File: src/rtl/pc_pkg.sv
// Shared encodings for the PC/branch unit: instruction kinds, branch funct3 codes, FSM states.
package pc_pkg;

  localparam logic [1:0] KIND_SEQ  = 2'b00;
  localparam logic [1:0] KIND_BR   = 2'b01;
  localparam logic [1:0] KIND_JAL  = 2'b10;
  localparam logic [1:0] KIND_JALR = 2'b11;

  localparam logic [2:0] F3_BEQ  = 3'b000;
  localparam logic [2:0] F3_BNE  = 3'b001;
  localparam logic [2:0] F3_BLT  = 3'b100;
  localparam logic [2:0] F3_BGE  = 3'b101;
  localparam logic [2:0] F3_BLTU = 3'b110;
  localparam logic [2:0] F3_BGEU = 3'b111;

  typedef enum logic {ST_RUN, ST_TRAP} state_t;

  // Instruction fetch requires word alignment.
  function automatic logic misaligned(input logic [1:0] lsb);
    return lsb != 2'b00;
  endfunction

endpackage

File: src/rtl/pc_branch_unit_branch_cond.sv
// Branch condition evaluator: maps funct3 and ALU compare flags (from rs1 - rs2) to taken/not-taken.
module branch_cond
  import pc_pkg::*;
(
  input  logic [2:0] funct_three,
  input  logic       z,
  input  logic       n,
  input  logic       c,
  input  logic       v,
  output logic       cond
);

  always_comb begin
    cond = 1'b0;
    case (funct_three)
      F3_BEQ:  cond = z;
      F3_BNE:  cond = ~z;
      F3_BLT:  cond = n ^ v;
      F3_BGE:  cond = ~(n ^ v);
      F3_BLTU: cond = ~c;   // c=1 means no borrow, i.e. rs1 >= rs2 unsigned
      F3_BGEU: cond = c;
      default: cond = 1'b0;
    endcase
  end

endmodule

File: src/rtl/pc_branch_unit.sv
// Architectural PC register with branch/jump resolution, stall, and misaligned-target trap.
// Define PCBRANCH_STATS_EN to add saturating taken/not-taken counters for conditional branches.
module pc_branch_unit
  import pc_pkg::*;
#(
  parameter int          XLEN         = 32,
  parameter logic [31:0] RESET_VECTOR = 32'h0000_0000,
  parameter logic [31:0] TRAP_VECTOR  = 32'h0000_0100,
  parameter int          CNT_W        = 16
) (
  input  logic            CLK,
  input  logic            RST,
  input  logic            VALID,
  input  logic            STALL,
  input  logic [1:0]      KIND,
  input  logic [2:0]      FUNCT_THREE,
  input  logic [XLEN-1:0] OFFSET,
  input  logic [XLEN-1:0] RS1,
  input  logic            Z,
  input  logic            N,
  input  logic            C,
  input  logic            V,
  output logic [XLEN-1:0] PC,
  output logic [XLEN-1:0] NEXTPC,
  output logic [XLEN-1:0] LINK,
  output logic            TAKEN,
  output logic            TRAP,
  output logic [XLEN-1:0] EPC
`ifdef PCBRANCH_STATS_EN
  ,
  output logic [CNT_W-1:0] BR_TAKEN_CNT,
  output logic [CNT_W-1:0] BR_NTAKEN_CNT
`endif
);

  state_t            state_reg;
  logic [XLEN-1:0]   pc_reg;
  logic [XLEN-1:0]   epc_reg;
  logic              taken_reg;
  logic              trap_reg;

  logic              cond;
  logic [XLEN-1:0]   seq_pc;
  logic [XLEN-1:0]   rel_pc;
  logic [XLEN-1:0]   jalr_sum;
  logic [XLEN-1:0]   target;
  logic              jump;
  logic              mis;
  logic              accept;

  branch_cond u_branch_cond (
    .funct_three (FUNCT_THREE),
    .z           (Z),
    .n           (N),
    .c           (C),
    .v           (V),
    .cond        (cond)
  );

  assign seq_pc   = pc_reg + XLEN'(4);
  assign rel_pc   = pc_reg + OFFSET;
  assign jalr_sum = RS1 + OFFSET;

  always_comb begin
    target = seq_pc;
    jump   = 1'b0;
    case (KIND)
      KIND_BR: begin
        if (cond) begin
          target = rel_pc;
          jump   = 1'b1;
        end
      end
      KIND_JAL: begin
        target = rel_pc;
        jump   = 1'b1;
      end
      KIND_JALR: begin
        target = jalr_sum & {{(XLEN-1){1'b1}}, 1'b0};
        jump   = 1'b1;
      end
      default: ;
    endcase
  end

  assign mis    = misaligned(target[1:0]);
  assign accept = VALID & ~STALL & (state_reg == ST_RUN);

  always_comb begin
    NEXTPC = pc_reg;
    if (state_reg == ST_TRAP)
      NEXTPC = TRAP_VECTOR[XLEN-1:0];
    else if (accept && !mis)
      NEXTPC = target;
  end

  always_ff @(posedge CLK) begin
    if (RST) begin
      state_reg <= ST_RUN;
      pc_reg    <= RESET_VECTOR[XLEN-1:0];
      epc_reg   <= '0;
      taken_reg <= 1'b0;
      trap_reg  <= 1'b0;
    end else begin
      taken_reg <= 1'b0;
      trap_reg  <= 1'b0;
      case (state_reg)
        ST_TRAP: begin
          // Single-cycle trap: redirect regardless of VALID/STALL.
          pc_reg    <= TRAP_VECTOR[XLEN-1:0];
          state_reg <= ST_RUN;
        end
        default: begin
          if (accept) begin
            if (mis) begin
              epc_reg   <= pc_reg;
              state_reg <= ST_TRAP;
              trap_reg  <= 1'b1;
            end else begin
              pc_reg    <= target;
              taken_reg <= jump;
            end
          end
        end
      endcase
    end
  end

`ifdef PCBRANCH_STATS_EN
  logic [CNT_W-1:0] br_taken_cnt_reg;
  logic [CNT_W-1:0] br_ntaken_cnt_reg;

  // A trapping conditional branch still resolved as taken, so it counts as taken.
  always_ff @(posedge CLK) begin
    if (RST) begin
      br_taken_cnt_reg  <= '0;
      br_ntaken_cnt_reg <= '0;
    end else if (accept && KIND == KIND_BR) begin
      if (cond) begin
        if (~&br_taken_cnt_reg)
          br_taken_cnt_reg <= br_taken_cnt_reg + CNT_W'(1);
      end else begin
        if (~&br_ntaken_cnt_reg)
          br_ntaken_cnt_reg <= br_ntaken_cnt_reg + CNT_W'(1);
      end
    end
  end

  assign BR_TAKEN_CNT  = br_taken_cnt_reg;
  assign BR_NTAKEN_CNT = br_ntaken_cnt_reg;
`endif

  assign PC    = pc_reg;
  assign LINK  = pc_reg + XLEN'(4);
  assign TAKEN = taken_reg;
  assign TRAP  = trap_reg;
  assign EPC   = epc_reg;

endmodule
File: config.mk
export PLATFORM = ihp-sg13g2
export DESIGN_NAME = pc_branch_unit
export DESIGN_NICKNAME = d
export VERILOG_FILES = /design/src/rtl/pc_pkg.sv /design/src/rtl/pc_branch_unit_branch_cond.sv /design/src/rtl/pc_branch_unit.sv
export SDC_FILE = /design/constraint.sdc
export NUM_CORES = 1
export LEC_CHECK = 0
export ABC_AREA = 1
export BUFFER_PORTS_ARGS = -buffer_cell sg13g2_buf_2
export CAP_MARGIN = 20
export CORE_MARGIN = 22
export CORE_UTILIZATION = 51
export CTS_CLUSTER_DIAMETER = 100
export DETAILED_ROUTE_END_ITERATION = 7
export PLACE_DENSITY = 0.82
export RECOVER_POWER = 100
export SLEW_MARGIN = 20
export SYNTH_ARGS = -nofsm -noshare
export SYNTH_HDL_FRONTEND = slang
export SYNTH_SLANG_ARGS = --single-unit
File: constraint.sdc
create_clock -name CLK -period 3.06 [get_ports CLK]
set_input_delay 0.306 -clock CLK [delete_from_list [all_inputs] [get_ports CLK]]
set_output_delay 0.306 -clock CLK [all_outputs]
set_load 0.05 [all_outputs]
==> Word-level counts from Yosys, hierarchy flattened <==
Cells that the tools add are included.
{ "classes": {"n_addsub": 3, "n_eq_ne": 9, "mux": 11, "bitwise_logic": 10, "n_reduce_logical": 12} }
{ "op_table": {"columns": ["op", "n"], "rows": [
  ["two-way mux 32 bit", 3],
  ["one-hot mux 32 bit (3 select lines)", 1],
  ["adder 32 bit", 2],
  ["adder 32 x 3 -> 32 bit, second input constant", 1],
  ["two-way mux 9 bit", 3],
  ["== test 3 bit, second input constant", 4],
  ["inverter 1 bit", 7],
  ["one-hot mux 1 bit (6 select lines)", 1],
  ["== test 2 bit, second input constant", 2],
  ["AND reduction 2 bit", 2],
  ["nonzero test 2 bit", 2],
  ["OR reduction 2 bit", 2],
  ["OR reduction 4 bit", 1],
  ["== test 3 x 1 -> 1 bit, second input constant", 1],
  ["zero test 3 bit", 1],
  ["AND reduction 3 bit", 1],
  ["OR reduction 3 bit", 1],
  ["bitwise AND 1 bit", 2],
  ["== test 2 x 1 -> 1 bit, second input constant", 1],
  ["two-way mux 1 bit", 2],
  ["inequality test 2 bit, second input constant", 1],
  ["one-hot mux 1 bit (2 select lines)", 1],
  ["logical AND 1 bit", 1],
  ["zero test 1 bit", 1],
  ["bitwise XOR 1 bit", 1]
]} }
{ "totals": {"regBits": 66, "input_bits": 77, "output_inout_bits": 130, "elab_cells": 50} }

==> Longest topological paths before layout <==
Gate-level depths: netlist of run 1.
{ "logic_depth": {"depth_word": 10, "ltp_mapped": 38, "ltp_nobuf": 37} }

==> Modules after synthesis <==
A second synthesis of run 1 with hierarchy kept.
{ "unflattened": {"cells_unflattened": 1131, "area_unflattened_um2": 12051.1} }
{ "by_module_without_submodules": {"columns": ["mod", "n_inst", "cells_each", "area_each_um2", "seq_area_each_um2"], "rows": [
  ["pc_branch_unit", 1, 1114, 11913.2, 3233.3],
  ["branch_cond", 1, 17, 137.9, 0.0]
]} }

==> Worst setup path before layout of run 1 <==
OpenSTA, ideal clock, no wires.
{ "synth_path": {"path_kind": "reg-to-output", "startpoint": "register pc_reg[3] (netlist: PC[3])", "endpoint": "output port NEXTPC[29]", "t_arrival_ns": 3.367, "required_time_ns": 2.754, "setup_slack_ns": -0.613, "path_stages_with_launch": 29, "n_path_buf": 1, "cell_sequence": "dfrbpq_1 -> buf_8 -> nand2_1 -> nor3_2 -> nand2_2 -> nor3_1 -> nand2_1 -> nor2_2 -> nand2_2 -> nor2_2 -> inv_1 -> nor2_2 -> inv_4 -> nor2_1 -> inv_2 -> nor2_2 -> nand4_1 -> nor2_1 -> nand3_1 -> nor2_2 -> nand3_1 -> nor2_2 -> nand3_1 -> nor2_1 -> xnor2_1 -> nand2_1 -> nand3_1 -> nand2_1 -> o21ai_1"} }
{ "synth_via": {"elab_chain_len": 5, "elab_cells_between_ends": 6, "classes_between": "add/sub: 2; mux: 4"} }
{ "synth_lines": {"columns": ["element", "line_no", "source"], "rows": [
  ["start, declared", "pc_branch_unit.sv:37", "logic [XLEN-1:0] pc_reg;"],
  ["start signal, assigned", "pc_branch_unit.sv:100", "pc_reg <= RESET_VECTOR[XLEN-1:0];"],
  ["start signal, assigned", "pc_branch_unit.sv:110", "pc_reg <= TRAP_VECTOR[XLEN-1:0];"],
  ["start signal, assigned", "pc_branch_unit.sv:120", "pc_reg <= target;"],
  ["adder 32 x 3 -> 32 bit *", null, null],
  ["named net LINK[29]", "pc_branch_unit.sv:25", "output logic [XLEN-1:0] LINK,"],
  ["two-way mux 32 bit", "pc_branch_unit.sv:69", "if (cond) begin"],
  ["one-hot mux 32 bit (3 select lines) *", "pc_branch_unit.sv:67", "case (KIND)"],
  ["two-way mux 32 bit *", "pc_branch_unit.sv:93", "else if (accept && !mis)"],
  ["two-way mux 32 bit *", "pc_branch_unit.sv:91", "if (state_reg == ST_TRAP)"],
  ["end, declared", "pc_branch_unit.sv:24", "output logic [XLEN-1:0] NEXTPC,"]
]} }
The timed path passes the listed nets; every way through them passes the cells marked *.

==> Worst setup path after layout of run 1 <==
{ "layout_path": {"startpoint": "register pc_reg[1] (netlist: PC[1])", "endpoint": "output port NEXTPC[17]"} }
{ "layout_via": {"elab_chain_len": 8, "elab_cells_between_ends": 9, "classes_between": "add/sub: 2; mux: 4; reduce/logical: 3"} }
{ "layout_lines": {"columns": ["element", "line_no", "source"], "rows": [
  ["adder 32 x 3 -> 32 bit / adder 32 bit (equally long branches)", "pc_branch_unit.sv:60, pc_branch_unit.sv:61", null],
  ["two-way mux 32 bit", "pc_branch_unit.sv:69", null],
  ["one-hot mux 32 bit (3 select lines) *", "pc_branch_unit.sv:67", null],
  ["nonzero test 2 bit", "pc_pkg.sv:20", "return lsb != 2'b00;"],
  ["zero test 1 bit", "pc_branch_unit.sv:93", null],
  ["logical AND 1 bit", "pc_branch_unit.sv:93", null],
  ["two-way mux 32 bit *", "pc_branch_unit.sv:93", null],
  ["two-way mux 32 bit *", "pc_branch_unit.sv:91", null]
]} }
Mark *: on every way between the ends. The rest lies on a longest branch, timed or not.

==> results of run 1 <==
==> timing repair <==
item                       CTS  global route
setup buffers              428            61
pin swaps                   33            49
setup endpoints to repair   24            62
cloned                       0             0
gates resized for setup     53            94
==> stage by stage <==
step,TNS (ns),utilization [%],std cells,power [mW],instance area [um^2]
after floorplan,-2.241,-,1204,1.758,13250
after global placement,-3.197,64.16,1551,1.952,15700
after detailed placement,-4.766,64.16,1551,1.969,15700
after CTS,-15.51,80.73,1991,3.185,19760
after global routing,-36.39,77.84,1850,3.362,19050
final,-27.05,77.84,1850,3.231,19050
==> layer usage <==
metal | global-route usage, % | up-vias
Metal4 | 4.945 | 34
Metal1 | - | 4972
Metal2 | 40.52 | 4875
Metal5 | 0 | -
Metal3 | 20.22 | 916
==> kinds of logic after synthesis <==
group,after synthesis,synth area share (%)
buffers and inverters,245,15.76
xor gates and xnor gates,43,4.894
other,1,0.05691
and+or+nand+nor,570,38.09
DFF,66,25.35
AOI/OAI and AO/OA,214,15.85
==> cells in the final DEF, fill, tap and decap left out, types with 29 or more instances in the layout <==
master / netlist / layout
tiehi: 1 / 66
buf_2: 1 / 122
nand2_1: 269 / 247
nand3b_1: 29 / 29
inv_1: 168 / 180
a21oi_1: 109 / 104
xnor2_1: 30 / 30
nand3_1: 94 / 94
nand2b_1: 29 / 29
buf_1: 22 / 491
nand2_2: 58 / 80
o21ai_1: 81 / 81
dfrbpq_1: 66 / 61
nor2_1: 44 / 40
==> final cells by class <==
class                      count  area (um^2)
inverter                     197         1205
clock inverter                14        76.20
fill                        1108         5423
clock buffer                  17        749.3
timing repair buffer         663         5636
multi-input combinational    827         7664
sequential                    66         3242
tie                           66        479.0
==> where the power goes <==
| group | total, mW | switching (mW) | internal, mW |
|---|---|---|---|
| Combinational | 0.839 | 0.544 | 0.295 |
| Sequential | 1.25 | 0.0270 | 1.22 |
| Clock | 1.14 | 0.346 | 0.796 |
| Total | 3.23 | 0.917 | 2.31 |
==> how the worst max path moves through the flow <==
stage,from,to,slack [ns],cells after the start
floorplan,PC[3],NEXTPC[29],-0.47,28
global placement,OFFSET[0],NEXTPC[31],-0.49,38
detailed placement,OFFSET[1],NEXTPC[31],-0.57,40
CTS,PC[0],NEXTPC[30],-0.62,35
global route,PC[1],NEXTPC[17],-1.46,42
finish,PC[1],NEXTPC[17],-1.24,42
==> state kept, by name (all words and copies together) (netlist names) <==
signal and cells:
EPC 32, PC 32, TAKEN 1, TRAP 1
==> flow_metrics.py, run 1 <==
metrics = {
    "run_status": {
        "outcome": "complete, but fails checks",
        "failed_checks": "fanout limit, setup timing",
    },
    "yosys": {
        "synth_top_area_share_pct": 25.35,
        "synth.cell_area_um2": 12750,
        "netlist_instances": 1139,
        "yosys-top-cells-count": "nand2_1 (269), inv_1 (168), a21oi_1 (109)",
        "synth_ff_type": "dfrbpq_1",
        "synth.area.top_cells": "dfrbpq_1 (25%), nand2_1 (15%), a21oi_1 (7.8%), inv_1 (7.2%), nand3_1 (6.7%)",
        "synth_cell_types": 34,
        "syn_area_per_cell_um2": 11.20,
        "yosysWarnings": 1,
        "synth.most_common_cell": "nand2_1",
        "ys_seq_area_share_pct": 25.35,
        "ys_seq_elements": 66,
        "yosysTopAreaCell": "dfrbpq_1",
    },
    "detailed_routing": {
        "dr_wl_metal3_um": 17290,
        "antenna_left": 0,
        "drt_iter0_drc": 882,
        "vias": 10797,
        "dr_wl_metal4_um": 6774,
        "top_layer": "Metal5",
        "first_pass_iters": 5,
        "metal2_length_um": 22110,
        "drc": 0,
        "drt_wl_total_um": 46410,
        "vias_per_cell": 5.836,
        "routedWlPerCell_um": 25.09,
    },
    "power_and_ir_drop": {
        "power_leakage_nw": 488.7,
        "vdd_drop_max_mv": 9.493,
        "cellPowerDensity_nw_per_um2": 169.6,
    },
    "clock_network": {
        "postCtsHoldBufs": 0,
        "clk_latency_ns": 0.30,
        "cts.sinks": 66,
        "cts-root-buf": "buf_8",
        "numCtsBuffers": 17,
        "clock_path_buffers": 2,
        "htree_num_levels": 4,
        "cts_tree": "done",
        "cts.clk_slew.worst_paths_ns": 0.03,
    },
    "layout": {
        "final_nets": 1915,
        "area_delta_synth_final_pct": 49.38,
        "diodes": 0,
        "drive_above_1_share_pct": 18.16,
    },
    "worst_setup_path": {
        "cp_max_fo": 3,
        "cp.buffers_inverters": 18,
        "r2r_end": "PC[24]",
        "crit_required_ns": 2.75,
        "path_delay_family": "simple AND/OR/NAND/NOR gates",
        "rr_startpoint": "PC[1]",
        "cpPeakStageDelay_ns": 0.20,
        "cp.arrival_ns": 3.99,
        "start_kind": "flip-flop",
        "critPathKind": "flip-flop to output port",
        "reg2reg_slack_ns": -0.72,
        "cp-end-kind": "output port",
        "reg2regPathDepth": 40,
        "crit_path_top_delay_cell": "dfrbpq_2",
        "crit_path_frequent_cell": "buf_1",
    },
    "sta": {
        "slew_viol_final": 0,
        "layout_worst_path_cycle_share_pct": 140.4,
        "clock_skew_ns": 0.009178,
        "fin_hold_ws_ns": 0.1466,
        "finalHoldViolations": 0,
        "fin_ws_ns": -1.238,
        "drv_fanout": 1,
        "max_freq_mhz": 232.7,
        "setup_viol": 45,
        "worstMarginPinSlew_ns": 0.4071,
        "slew_headroom_pct": 83.76,
        "rsz0062_at_grt": "yes",
        "fin_crit_ns": 4.298,
    },
    "floorplan": {
        "taps": 0,
        "initial_core_util_pct": 52.11,
        "die_x_um": 202.1,
        "dieArea_um2": 40860,
        "ios": 207,
        "core-area_um2": 24470,
        "die_y_um": 202.1,
        "rows": 41,
    },
    "place": {
        "gp_congestion": 0.5570,
        "port_buffers": 206,
        "hpwl_um": 28340,
        "pre_cts_ws_ns": -0.5726,
    },
    "grt": {
        "grt_start_max_net_pins": 17,
        "antenna_found_initial": 0,
        "track_usage_pct": 15.67,
        "overflow": 0,
        "grt_pass1_vias": 10612,
        "grt_pass1_wl_um": 73970,
    },
    "hold_path": {
        "worst_hold_startpoint": "RST",
        "whs_path_depth": 2,
        "min_to": "PC[8]",
        "worst_hold_path_type": "input pin to flip-flop",
    },
    "run": {
        "maxCapViolations": 0,
    },
}
Note: power is estimated with default switching activity, not from simulation.
==> run 2, diff against run 1 <==
--- a/config.mk
+++ b/config.mk
@@ -14,6 +14,7 @@
 export DETAILED_ROUTE_END_ITERATION = 7
 export PLACE_DENSITY = 0.82
 export RECOVER_POWER = 100
+export SKIP_CTS_REPAIR_TIMING = 1
 export SLEW_MARGIN = 20
 export SYNTH_ARGS = -nofsm -noshare
 export SYNTH_HDL_FRONTEND = slang
==> run 2 against run 1 <==
Net effect: the flow still finishes with violations (fanout limit, setup timing); cell count shrank 12%; sequential share of layout area grew 1.9 points; clock skew grew 0.0019 ns; clock power is essentially flat; final area shrank 10%; critical endpoint is now NEXTPC[29]; largest power group unchanged.
==> flow_metrics.py, run 2 (synthesis gave the netlist of run 1 again) <==
metrics = {
    "run_status": {
        "outcome": "complete, but fails checks",
        "failed_checks": "fanout limit, setup timing",
    },
    "detailed_routing": {
        "vias_per_cell": 5.299,
        "vias": 8653,
        "routedWlPerCell_um": 21.17,
        "drt_iter0_drc": 464,
        "dr_wl_metal4_um": 1784,
        "metal2_length_um": 18370,
        "first_pass_iters": 4,
        "top_layer": "Metal4",
        "antenna_left": 0,
        "drc": 0,
        "drt_wl_total_um": 34570,
        "dr_wl_metal3_um": 14420,
    },
    "worst_setup_path": {
        "crit_path_top_delay_cell": "dfrbpq_2",
        "crit_path_frequent_cell": "nand2_2",
        "crit_required_ns": 2.75,
        "critPathKind": "flip-flop to output port",
        "cp_max_fo": 3,
        "cp.arrival_ns": 3.42,
        "cp-end-kind": "output port",
        "cpPeakStageDelay_ns": 0.20,
        "start_kind": "flip-flop",
    },
    "layout": {
        "fin_util_pct": 69.98,
        "final_common_cell": "buf_1",
        "drive_above_1_share_pct": 20.58,
        "area_delta_synth_final_pct": 34.30,
        "final_cell_mix": "buf_1 (260), nand2_1 (254), inv_1 (182), buf_2 (162), a21oi_1 (106)",
        "diodes": 0,
        "final_nets": 1698,
    },
    "place": {
        "gp_congestion": 0.5570,
        "port_buffers": 206,
        "hpwl_um": 28340,
    },
    "clock_network": {
        "numCtsBuffers": 17,
        "cts.clk_slew.worst_paths_ns": 0.03,
        "cts-root-buf": "buf_8",
        "cts.sinks": 66,
        "htree_num_levels": 4,
        "cts_tree": "done",
        "clk_latency_ns": 0.31,
        "clock_path_buffers": 2,
    },
    "power_and_ir_drop": {
        "vdd_drop_max_mv": 7.645,
        "total_power_mw": 3.126,
        "cellPowerDensity_nw_per_um2": 182.5,
        "power_leakage_nw": 562.4,
    },
    "grt": {
        "grt_pass1_wl_um": 52220,
        "grt_start_max_net_pins": 17,
        "antenna_found_initial": 0,
        "grt_pass1_vias": 8005,
        "overflow": 0,
        "track_usage_pct": 10.89,
    },
    "sta": {
        "finalHoldViolations": 0,
        "setup_viol": 25,
        "max_freq_mhz": 268.4,
        "fin_ws_ns": -0.6659,
        "worstMarginPinSlew_ns": 0.3851,
        "rsz0062_at_grt": "yes",
        "slew_headroom_pct": 84.64,
        "fin_crit_ns": 3.726,
        "fin_hold_ws_ns": 0.1424,
        "slew_viol_final": 0,
        "tns_ns": -7.987,
        "layout_worst_path_cycle_share_pct": 121.8,
        "clock_skew_ns": 0.01103,
        "drv_fanout": 1,
    },
    "hold_path": {
        "worst_hold_path_type": "input pin to flip-flop",
    },
    "floorplan": {
        "taps": 0,
        "die_y_um": 202.1,
        "rows": 41,
        "dieArea_um2": 40860,
        "initial_core_util_pct": 52.11,
        "ios": 207,
        "core-area_um2": 24470,
        "die_x_um": 202.1,
    },
    "run": {
        "maxCapViolations": 0,
    },
}
## run 2: changes by cell type in the layout (fill, tap and decap cells not counted), moves of 7 or more
cell	delta
nand2_2	-7
buf_4	-10
buf_1	-231
nand2_1	+7
buf_2	+40
buf_8	-15
## run 2: worst paths after layout
check                to  slack, ns    from  cells past startpoint
max          NEXTPC[29]      -0.67   PC[1]                     38
min               PC[8]       0.14     RST                      2
max reg2reg      PC[31]      -0.11   PC[1]                     38
min reg2reg      EPC[8]       0.28  EPC[8]                      2
## run 2: final cells by class
cell class                      instances  area (um^2)
Multi-Input combinational cell        827         7602
Fill cell                            1313         7347
Timing Repair Buffer                  446         3778
Sequential cell                        66         3242
Inverter                              197         1201
Clock buffer                           17        749.3
Tie cell                               66        479.0
Clock inverter                         14        76.20
## run 2: worst max-delay path: cells and delay by family, from the launching register on
| kind | cells | cell delay [ns] |
|---|---|---|
| simple gates | 33 | 2.36 |
| buf+inv | 2 | 0.25 |
| compound gates | 2 | 0.22 |
| flops | 1 | 0.20 |
| xor+xnor | 1 | 0.08 |
## run 2: power by group
part	internal [mW]	switching [mW]
sequential	1.22	0.0258
clock	0.796	0.340
combinational	0.261	0.480
## run 2: layer usage
layer / up-vias / global-route usage, %
Metal5: - / 0
Metal3: 280 / 16.66
Metal4: 0 / 0.2687
Metal2: 3827 / 27.94
Metal1: 4546 / -
## run 2: per-stage QoR
stage          area (um^2)  worst slack (ns)  std cells
2_1_floorplan        13250           -0.4676       1204
5_1_grt              17130           -0.9627       1633
6_report             17130           -0.6659       1633
4_1_cts              16530           -0.6855       1582
3_5_place_dp         15700           -0.5726       1551
3_3_place_gp         15700           -0.4872       1551
==> run 3, diff against run 2 <==
--- a/config.mk
+++ b/config.mk
@@ -9,7 +9,7 @@
 export BUFFER_PORTS_ARGS = -buffer_cell sg13g2_buf_2
 export CAP_MARGIN = 20
 export CORE_MARGIN = 22
-export CORE_UTILIZATION = 51
+export CORE_UTILIZATION = 50
 export CTS_CLUSTER_DIAMETER = 100
 export DETAILED_ROUTE_END_ITERATION = 7
 export PLACE_DENSITY = 0.82
@@ -18,4 +18,5 @@
 export SLEW_MARGIN = 20
 export SYNTH_ARGS = -nofsm -noshare
 export SYNTH_HDL_FRONTEND = slang
+export SYNTH_HIERARCHICAL = 1
 export SYNTH_SLANG_ARGS = --single-unit
==> run 3 against run 2 <==
Net effect: the flow still finishes with violations (fanout limit, setup timing); flip-flop and latch count is the same; clock power is essentially flat; synthesized cell count shrank 0.70%; worst hold slack gained 0.018 ns; sequential power is essentially flat; worst setup slack lost 0.72 ns; via count grew 4.6%; cell count grew 3.1%; die area shrank 2.8%; critical path type unchanged; largest power group unchanged.
==> flow_metrics.py, run 3 <==
metrics = {
    "sta": {
        "setup_viol": 36,
        "rsz0062_at_grt": "yes",
        "slew_headroom_pct": 87.96,
        "max_freq_mhz": 224.9,
        "fin_crit_ns": 4.446,
        "slew_viol_final": 0,
        "layout_worst_path_cycle_share_pct": 145.3,
        "drv_fanout": 1,
        "fin_ws_ns": -1.386,
        "worstMarginPinSlew_ns": 0.3018,
        "finalHoldViolations": 0,
        "clock_skew_ns": 0.003209,
    },
    "yosys": {
        "yosys-top-cells-count": "nand2_1 (327), inv_1 (165), a21oi_1 (115)",
        "yosysTopAreaCell": "dfrbpq_1",
        "netlist_instances": 1131,
        "synth.cell_area_um2": 12050,
        "synth.most_common_cell": "nand2_1",
        "ys_seq_area_share_pct": 26.83,
        "synth_cell_types": 31,
        "synth_ff_type": "dfrbpq_1",
        "ys_seq_elements": 66,
        "yosysWarnings": 4,
        "synth_top_area_share_pct": 26.83,
        "syn_area_per_cell_um2": 10.66,
        "synth.area.top_cells": "dfrbpq_1 (27%), nand2_1 (20%), a21oi_1 (8.7%), inv_1 (7.5%), nand3_1 (7.1%)",
    },
    "grt": {
        "track_usage_pct": 11.17,
        "overflow": 0,
        "grt_use_metal4_pct": 0.1357,
        "grt_pass1_wl_um": 51360,
        "top_usage_layer": "Metal2",
        "grt_pass1_vias": 8061,
        "use_metal2_pct": 28.30,
        "antenna_found_initial": 0,
        "grt_start_max_net_pins": 17,
        "use_metal3_pct": 17.51,
    },
    "worst_setup_path": {
        "crit_path_frequent_cell": "buf_1",
        "cp.arrival_ns": 4.14,
        "cp_max_fo": 2,
        "crit_path_top_delay_cell": "dfrbpq_2",
        "start_kind": "flip-flop",
        "path_delay_family": "buffers and inverters",
        "critPathKind": "flip-flop to output port",
        "cp.buffers_inverters": 33,
        "cpPeakStageDelay_ns": 0.20,
        "cp-end-kind": "output port",
        "crit_required_ns": 2.75,
    },
    "run_status": {
        "failed_checks": "fanout limit, setup timing",
        "outcome": "complete, but fails checks",
    },
    "place": {
        "gp_congestion": 0.5713,
        "hpwl_um": 28000,
        "port_buffers": 206,
        "pre_cts_ws_ns": -0.7583,
        "place_inst": 1563,
    },
    "floorplan": {
        "die_y_um": 199.3,
        "core-area_um2": 23440,
        "dieArea_um2": 39700,
        "ios": 207,
        "rows": 40,
        "die_x_um": 199.3,
        "initial_core_util_pct": 51.41,
        "taps": 0,
    },
    "clock_network": {
        "cts.clk_slew.worst_paths_ns": 0.03,
        "cts.sinks": 66,
        "cts-root-buf": "buf_8",
        "htree_num_levels": 4,
        "clk_latency_ns": 0.30,
        "cts_tree": "done",
        "numCtsBuffers": 17,
        "clock_path_buffers": 2,
    },
    "detailed_routing": {
        "antenna_left": 0,
        "vias": 9054,
        "routedWlPerCell_um": 21.72,
        "drt_iter0_drc": 674,
        "vias_per_cell": 5.380,
        "first_pass_iters": 5,
        "drt_wl_total_um": 36550,
        "drc": 0,
    },
    "layout": {
        "final_cell_mix": "nand2_1 (302), buf_1 (298), inv_1 (175), buf_2 (166), a21oi_1 (101)",
        "final_nets": 1748,
        "final_common_cell": "nand2_1",
        "area_delta_synth_final_pct": 44.49,
        "layoutNonFillerInstCount": 1683,
        "fillers": 1128,
        "drive_above_1_share_pct": 20.80,
        "diodes": 0,
    },
    "power_and_ir_drop": {
        "power_leakage_nw": 499.8,
        "vdd_drop_max_mv": 2.940,
        "cellPowerDensity_nw_per_um2": 180.7,
    },
    "hold_path": {
        "worst_hold_path_type": "input pin to flip-flop",
    },
    "run": {
        "maxCapViolations": 0,
    },
}
==> run 3: cell count changes after synthesis, sizes merged, moves of 5 or more <==
cell	delta
nand3b	+15
xor2	-8
nand2	+7
a22oi	-5
nor3	-5
inv	+15
o21ai	-7
buf	-8
a21o	-11
==> run 3: final cells by class <==
type	count	area, um^2	share of cell area [%]
multi-input combinational	812	7356	42.24
timing repair buffer	496	4260	24.47
sequential	66	3242	18.62
inverter	212	1250	7.179
clock buffer	17	749.3	4.303
tie	66	479.0	2.751
clock inverter	14	76.20	0.4376
==> run 3: kinds of logic (layout without fill, tap and decap cells) <==
family,count (synthesis),in the layout,share of synthesized area [%]
other,1,66,0.06022
XOR/XNOR,37,37,4.457
flip-flops,66,66,26.83
AO/OA/AOI/OAI,195,195,14.84
buffers and inverters,252,739,13.55
AND/OR/NAND/NOR,580,580,40.26
==> run 3: worst register-to-register path, delay by kind of cell, from the launching register on <==
| family | cells | stage delay, ns |
|---|---|---|
| xor gates and xnor gates | 1 | 0.12 |
| DFF | 1 | 0.20 |
| and+or+nand+nor | 19 | 1.41 |
| buffers and inverters | 41 | 2.51 |
| AOI/OAI and AO/OA | 1 | 0.06 |
==> run 3: final timing paths <==
| kind | from | to | slack [ns] | depth (start not counted) |
|---|---|---|---|---|
| worst max-delay path | PC[3] | NEXTPC[20] | -1.39 | 54 |
| worst min-delay path | RST | PC[8] | 0.16 | 2 |
| worst max register to register | PC[3] | PC[20] | -1.35 | 62 |
| worst min register to register | EPC[10] | EPC[10] | 0.28 | 2 |
==> run 3: through the flow <==
step	util, %	hold slack (ns)	total power [mW]	instance area [um^2]	setup TNS [ns]
floorplan	-	0.3587	1.708	12530	-11.94
global placement	65.99	0.2737	1.925	15470	-6.477
detailed placement	65.99	0.2801	1.939	15470	-9.429
CTS	69.51	0.1423	3.103	16300	-13.51
global route	74.28	0.1436	3.271	17410	-31.99
finish	74.28	0.1604	3.147	17410	-21.98
==> run 3: power breakdown <==
part | internal [mW] | switching, mW
registers | 1.22 | 0.0189
logic | 0.262 | 0.484
clock network | 0.796 | 0.363
==> run 3: routing by layer <==
metal   up-vias  routed length (um)
Metal3      459               15180
Metal5        -                  72
Metal2     3982               18370
Metal4        8                2923
Metal1     4605                   -
